==> src/rtl/fifo_pkg.sv <==
// fifo_pkg: shared defaults and a constant clog2 helper for the FIFO
package fifo_pkg;
  localparam int DEF_DATA_W = 8;
  localparam int DEF_DEPTH = 16;
  localparam int DEF_AF_LVL = DEF_DEPTH - 2;
  localparam int DEF_AE_LVL = 2;
  function automatic int clog2(input int v);
    int r;
    r = 0;
    while ((1 << r) < v) r++;
    return r;
  endfunction
endpackage

==> src/rtl/fifo_mem.sv <==
// fifo_mem: DEPTH x DATA_W storage with one synchronous write and one synchronous read port
module fifo_mem #(
  parameter int DATA_W = 8,
  parameter int DEPTH = 16,
  parameter int PTR_W = 4
) (
  input  logic              clk,
  input  logic              wr,
  input  logic [PTR_W-1:0]  wr_addr,
  input  logic [DATA_W-1:0] wr_data,
  input  logic              rd,
  input  logic [PTR_W-1:0]  rd_addr,
  output logic [DATA_W-1:0] rd_data
);
  logic [DATA_W-1:0] mem [DEPTH];
  // read sees the old word when the same slot is written in the same cycle
  always_ff @(posedge clk) begin
    if (wr) mem[wr_addr] <= wr_data;
    if (rd) rd_data <= mem[rd_addr];
  end
endmodule

==> src/rtl/sync_fifo_param.sv <==
// sync_fifo_param: single-clock FIFO with occupancy flags and sticky overflow/underflow
module sync_fifo_param import fifo_pkg::*; #(
  parameter int DATA_W = DEF_DATA_W,
  parameter int DEPTH = DEF_DEPTH,
  parameter int AF_LVL = DEPTH - 2,
  parameter int AE_LVL = DEF_AE_LVL,
  localparam int PTR_W = clog2(DEPTH),
  localparam int CNT_W = clog2(DEPTH) + 1
) (
  input  logic              clk,
  input  logic              rst,
  input  logic              wr_en,
  input  logic [DATA_W-1:0] data_in,
  input  logic              rd_en,
  input  logic              err_clr,
  output logic [DATA_W-1:0] data_out,
  output logic              rd_valid,
  output logic              full,
  output logic              empty,
  output logic              almost_full,
  output logic              almost_empty,
  output logic [CNT_W-1:0]  count,
  output logic              overflow,
  output logic              underflow
);
  localparam logic [CNT_W-1:0] FULL_C = CNT_W'(DEPTH);
  localparam logic [CNT_W-1:0] AF_C = CNT_W'(AF_LVL);
  localparam logic [CNT_W-1:0] AE_C = CNT_W'(AE_LVL);
  logic [PTR_W-1:0] wr_ptr, rd_ptr;
  logic [DATA_W-1:0] rd_data;
  logic wr_acc, rd_acc, has_data;
  assign full = count == FULL_C;
  assign empty = count == '0;
  assign almost_full = count >= AF_C;
  assign almost_empty = count <= AE_C;
  assign wr_acc = wr_en & (~full | rd_en);
  assign rd_acc = rd_en & ~empty;
  // memory keeps its last read word after reset, so data_out is masked until the first read
  assign data_out = has_data ? rd_data : '0;
  fifo_mem #(.DATA_W(DATA_W), .DEPTH(DEPTH), .PTR_W(PTR_W)) u_mem (
    .clk(clk),
    .wr(wr_acc & ~rst),
    .wr_addr(wr_ptr),
    .wr_data(data_in),
    .rd(rd_acc & ~rst),
    .rd_addr(rd_ptr),
    .rd_data(rd_data)
  );
  // pointers, occupancy, read strobe and sticky error flags (set wins over clear)
  always_ff @(posedge clk or posedge rst) begin
    if (rst) begin
      wr_ptr <= '0;
      rd_ptr <= '0;
      count <= '0;
      rd_valid <= 1'b0;
      has_data <= 1'b0;
      overflow <= 1'b0;
      underflow <= 1'b0;
    end else begin
      if (wr_acc) wr_ptr <= wr_ptr + PTR_W'(1);
      if (rd_acc) rd_ptr <= rd_ptr + PTR_W'(1);
      if (rd_acc) has_data <= 1'b1;
      count <= count + CNT_W'(wr_acc) - CNT_W'(rd_acc);
      rd_valid <= rd_acc;
      overflow <= (wr_en & full & ~rd_en) | (overflow & ~err_clr);
      underflow <= (rd_en & empty) | (underflow & ~err_clr);
    end
  end
endmodule

==> config.mk <==
export PLATFORM = ihp-sg13g2
export DESIGN_NAME = sync_fifo_param
export DESIGN_NICKNAME = d
export VERILOG_FILES = /design/src/rtl/fifo_pkg.sv /design/src/rtl/fifo_mem.sv /design/src/rtl/sync_fifo_param.sv
export SDC_FILE = /design/constraint.sdc
export NUM_CORES = 1
export LEC_CHECK = 0
export ABC_CLOCK_PERIOD_IN_PS = 1400
export BUFFER_PORTS_ARGS = -buffer_cell sg13g2_buf_2
export CELL_PAD_IN_SITES_DETAIL_PLACEMENT = 1
export CELL_PAD_IN_SITES_GLOBAL_PLACEMENT = 1
export CORE_MARGIN = 25
export CORE_UTILIZATION = 40
export DETAILED_ROUTE_END_ITERATION = 8
export PLACE_DENSITY = 0.62
export SLEW_MARGIN = 40
export SYNTH_ARGS = -nofsm -noshare
export SYNTH_HDL_FRONTEND = slang
export SYNTH_HIERARCHICAL = 1
export SYNTH_SLANG_ARGS = --single-unit
==> constraint.sdc <==
create_clock -name clk -period 1.4 [get_ports clk]
set_input_delay 0.14 -clock clk [delete_from_list [all_inputs] [get_ports clk]]
set_output_delay 0.14 -clock clk [all_outputs]
set_load 0.03 [all_outputs]
Yosys cells after proc, flatten, opt, wreduce, memory -nomap -nowiden

Memory sizes are Yosys's and may differ from the RTL's. A register that Yosys moved wholly into a read port is not among the register bits.
Cells that the tools add are included.

Register bits after elaboration: 17
RAM bits: 128
Output and inout bits: 20
Memories: 1

Memories:

| name      | words | width | read ports | clocked after memory_dff | wr ports | line           | text |
|---|---|---|---|---|---|---|---|
| u_mem.mem | 16    | 8     | 1          | 1                        | 1        | fifo_mem.sv:15 | `logic [DATA_W-1:0] mem [DEPTH];` |

Multiplexer cells: 3
Equality and inequality tests: 1
$add $sub $neg: 4
Reductions and logical operators: 1
Order comparisons: 2
Bitwise logic cells: 17

Operator list:

| kind                  | count |
|---|---|
| $and A1 B1 Y1         | 9 |
| $add A4 B1 Y4 const B | 2 |
| $mux W8               | 1 |
| $add A5 B1 Y5         | 1 |
| $eq A5 B5 Y1 const B  | 1 |
| $ge A5 B4 Y1 const B  | 1 |
| $le A5 B2 Y1 const B  | 1 |
| $logic_not A5 Y1      | 1 |
| $not A1 Y1            | 5 |
| $sub A5 B1 Y5         | 1 |
| $or A1 B1 Y1          | 3 |
| $mux W1               | 2 |

Logic depth before layout (Yosys ltp)

Word-level depth: 7
Depth in mapped cells: 10
Gate-level depth less buffers: 8

Cells and area by module

Netlist, hierarchy kept.

Modules (own cells, without submodules):

| module          | area an instance (µm²) | cells an instance | instances | sequential area each (µm²) |
|---|---|---|---|---|
| fifo_mem        | 11762.5                | 420               | 1         | 6662.5 |
| sync_fifo_param | 1672.8                 | 99                | 1         | 832.8 |

Least setup slack after synthesis

Ideal clock, no wire load.

Path type: flip-flop to flip-flop
Start point: register count[0]
End point: memory u_mem.mem[2][0]
Slack: -0.029 ns
Arrival: 1.307 ns
Required time: 1.278 ns
Stages on the path, launching flop included: 11
Clock period less this slack: 1.429 ns
Cells stage by stage: dfrbpq_1 buf_8 nor4_2 nand3_1 nand2_1 nor2_1 nor2b_2 nand2_2 nor3_2 buf_4 mux2_1

Word-level cells in the longest chain between the ends: 7

Ends and longest elaborated chain:

| what                          | line                  | text |
|---|---|---|
| from (decl)                   | sync_fifo_param.sv:22 | `output logic [CNT_W-1:0] count,` |
| from (signal assigned)        | sync_fifo_param.sv:63 | `count <= count + CNT_W'(wr_acc) - CNT_W'(rd_acc);` |
| $eq A5 B5 Y1                  | sync_fifo_param.sv:32 | `assign full = count == FULL_C;` |
| $not A1 Y1                    | sync_fifo_param.sv:36 | `assign wr_acc = wr_en & (~full \| rd_en);` |
| $or A1 B1 Y1                  | sync_fifo_param.sv:36 |  |
| $and A1 B1 Y1                 | sync_fifo_param.sv:36 |  |
| $and A1 B1 Y1                 | sync_fifo_param.sv:42 | `.wr(wr_acc & ~rst),` |
| $mux W1                       | fifo_mem.sv:18        | `if (wr) mem[wr_addr] <= wr_data;` |
| $mux W1 (implied by the code) | fifo_mem.sv:18        |  |
| to (decl)                     | fifo_mem.sv:15        |  |

Every way passes these cells.

==> flow_metrics.env <==
export IMPL_grt_max_degree=17
export IMPL_fin_util_pct=50.03
export IMPL_startpoint_type="register"
export IMPL_grt_pass1_wl_um=38320
export IMPL_wl_metal4_um=35
export IMPL_setup_viol=0
export IMPL_pre_cts_ws_ns=0.01562
export IMPL_synth_seq_cells=153
export IMPL_power_density_nw_per_um2=1161
export IMPL_port_buffers=32
export IMPL_multi_input_area_um2=5137
export IMPL_vias=4447
export IMPL_r2r_slack_ns=0.12
export IMPL_initial_core_util_pct=40.60
export IMPL_worst_path_max_fanout=8
export IMPL_cts_tree="built"
export IMPL_clk_path_buf_depth=3
export IMPL_route_detailed_drc=0
export IMPL_period_needed_ns=1.281
export IMPL_diodes=0
export IMPL_yosysMostFrequentCell="mux2_1"
export IMPL_synth_area_um2=13440
export IMPL_taps=0
export IMPL_firstDrtPassIters=4
export IMPL_post_route_cell_area_um2=16560
export IMPL_synth_cell_types=36
export IMPL_cts_setup_buffers=0
export IMPL_nets=787
export IMPL_leakagePower_nw=1098
export IMPL_place_congestion=0.4734
export IMPL_yosys_warnings=4
export IMPL_status="complete, but fails checks"
export IMPL_nFillCells=1991
export IMPL_end_kind="register"
export IMPL_synth_main_ff_cell="dfrbpq_1"
export IMPL_die_x_um=233.3
export IMPL_peakVddDrop_mv=10.27
export IMPL_min_path_type="in -> async"
export IMPL_worstPathRequired_ns=1.64
export IMPL_drt_iter0_drc=141
export IMPL_report_final_hold_viol_count=0
export IMPL_wirelength_um=24770
export IMPL_rows=48
export IMPL_reg2reg_depth=5
export IMPL_fin_ws_ns=0.1186
export IMPL_yosys_top_cells_count="154 x mux2_1, 153 x dfrbpq_1, 29 x mux4_1"
export IMPL_ys_top_cells_by_area="dfrbpq_1 56%, mux2_1 21%, mux4_1 8.2%"
export IMPL_power_total_mw=19.23
export IMPL_fmax_mhz=780.4
export IMPL_yosysTopAreaCellShare_pct=55.79
export IMPL_worstMarginPinSlew_ns=0.2632
export IMPL_synth_area_per_cell_um2=25.89
export IMPL_drive_above_1_share_pct=16.82
export IMPL_drv_fanout=1
export IMPL_final_seq_area_um2=7499
export IMPL_io_pins=33
export IMPL_rsz0062_at_grt="no"
export IMPL_antenna_found_initial=0
export IMPL_ys_seq_area_share_pct=55.79
export IMPL_cts_sink_count=153
export IMPL_fin_crit_sh_pct=91.53
export IMPL_cts_root_buffer="buf_8"
export IMPL_ant_nets=0
export IMPL_synth_largest_area_cell="dfrbpq_1"
export IMPL_highest_layer="Metal4"
export IMPL_die_h_um=233.3
export IMPL_max_slew_margin_rel_pct=89.50
export IMPL_wire_per_inst_um=31.79
export IMPL_vias_per_cell=5.709
export IMPL_htree_levels=5
export IMPL_maxCapViolCount=0
export IMPL_grt_pass1_vias=5149
export IMPL_drv_slew=0
export IMPL_grt_overflow_total=0
export IMPL_cts_buffers=49
export IMPL_failed_checks="fanout limit"
export IMPL_track_usage_pct=6.305
export IMPL_area_growth_pct=23.24
export IMPL_postPlaceCellArea_um2=14830
export IMPL_wl_metal2_um=13830
export IMPL_wl_metal3_um=10900
export IMPL_die_area_um2=54420
export IMPL_dp_hpwl_um=18280
export IMPL_path_clk_slew_ns=0.03
export IMPL_arrival_ns=1.52
export IMPL_insertion_delay_ns=0.37
export IMPL_critical_path_class="reg -> reg"
export IMPL_synth_cells=519
export IMPL_skew_ns=0.005732
export IMPL_core_area_um2=33090
export IMPL_fin_setup_tns_ns=0
==> cells in the final DEF (no fill, tap or decap), drive strengths merged <==
| master | netlist | layout |
|---|---|---|
| buf | 50 | 159 |
| mux2 | 154 | 154 |
| dfrbpq | 153 | 153 |
| tiehi | 1 | 136 |
| mux4 | 29 | 29 |
| inv | 12 | 19 |
| nor2 | 16 | 16 |
| and2 | 14 | 14 |
| nand2 | 13 | 13 |
| nor3 | 10 | 10 |
| dlygate4sd3 | 0 | 9 |
| nand2b | 9 | 9 |
| a22oi | 8 | 8 |
| a21oi | 8 | 8 |
| xnor2 | 7 | 7 |
| nand3 | 7 | 7 |
| o21ai | 5 | 5 |
| nand4 | 5 | 5 |
| or2 | 4 | 4 |
| xor2 | 3 | 3 |
| nor2b | 3 | 3 |
| nor4 | 3 | 3 |
| a21o | 2 | 2 |
| nand3b | 2 | 2 |
| and4 | 1 | 1 |
==> layout make-up <==
type / instances / share of cell area [%]
Multi-Input combinational cell: 303 / 31.02
Inverter: 12 / 0.4164
Clock inverter: 7 / 0.2301
Timing Repair Buffer: 119 / 7.999
Clock buffer: 49 / 9.084
Tie cell: 136 / 5.961
Sequential cell: 153 / 45.29
==> sequential cells by signal (all words and copies together), names as in the netlist <==
name	flops
rd_valid	1
u_mem/rd_data	8
wr_ptr	4
has_data	1
underflow	1
count	5
overflow	1
u_mem/mem	128
rd_ptr	4
==> metal layers <==
| metal | track usage (%) | up-vias |
|---|---|---|
| Metal3 | 10.13 | 15 |
| Metal4 | 0 | 0 |
| Metal5 | 0 | - |
| Metal2 | 15.66 | 2043 |
| Metal1 | - | 2389 |
==> cell families (layout without fill, tap and decap cells) <==
group	Yosys count	in the layout	share of synthesized area (%)
compound gates	23	23	1.753
xor+xnor	10	10	1.080
buf+inv	62	187	6.158
flops	153	153	55.79
mux	183	183	29.02
other cells	1	136	0.05402
simple gates	87	87	6.145
==> worst max-delay path, stage by stage (launching register included) <==
cell,delay (ns)
dfrbpq_1,0.34
buf_1,0.20
mux2_1,0.19
mux4_1,0.24
a21oi_1,0.11
a22oi_1,0.07
==> report_power, final <==
| group | switching, mW | internal (mW) |
|---|---|---|
| sequential | 0.831 | 8.74 |
| clock | 1.50 | 3.40 |
| combinational | 1.84 | 2.92 |
| total | 4.17 | 15.1 |
==> metrics by stage <==
stage | hold slack (ns) | cells
after floorplan | 0.2508 | 654
after global placement | 0.2779 | 714
after detailed placement | 0.2945 | 714
after CTS | 0.05574 | 779
after global routing | 0.07672 | 779
final | 0.07968 | 779
==> final timing paths <==
check | startpoint | end
setup / recovery | rd_ptr[2] | u_mem/rd_data[1]
hold / removal | rst | wr_ptr[1]
setup reg to reg | rd_ptr[2] | u_mem/rd_data[1]
hold reg to reg | overflow | overflow
max in group asynchronous | rst | rd_valid
min in group clk | rd_en | underflow
==> what timing repair did <==
item / CTS / global route
endpoints found under the setup margin: 5 / 132
resized for setup: 1 / 9
hold buffers: 9 / 0
endpoints found under the hold margin: 11 / 0
No activity file was read; power rests on OpenSTA's default activity.
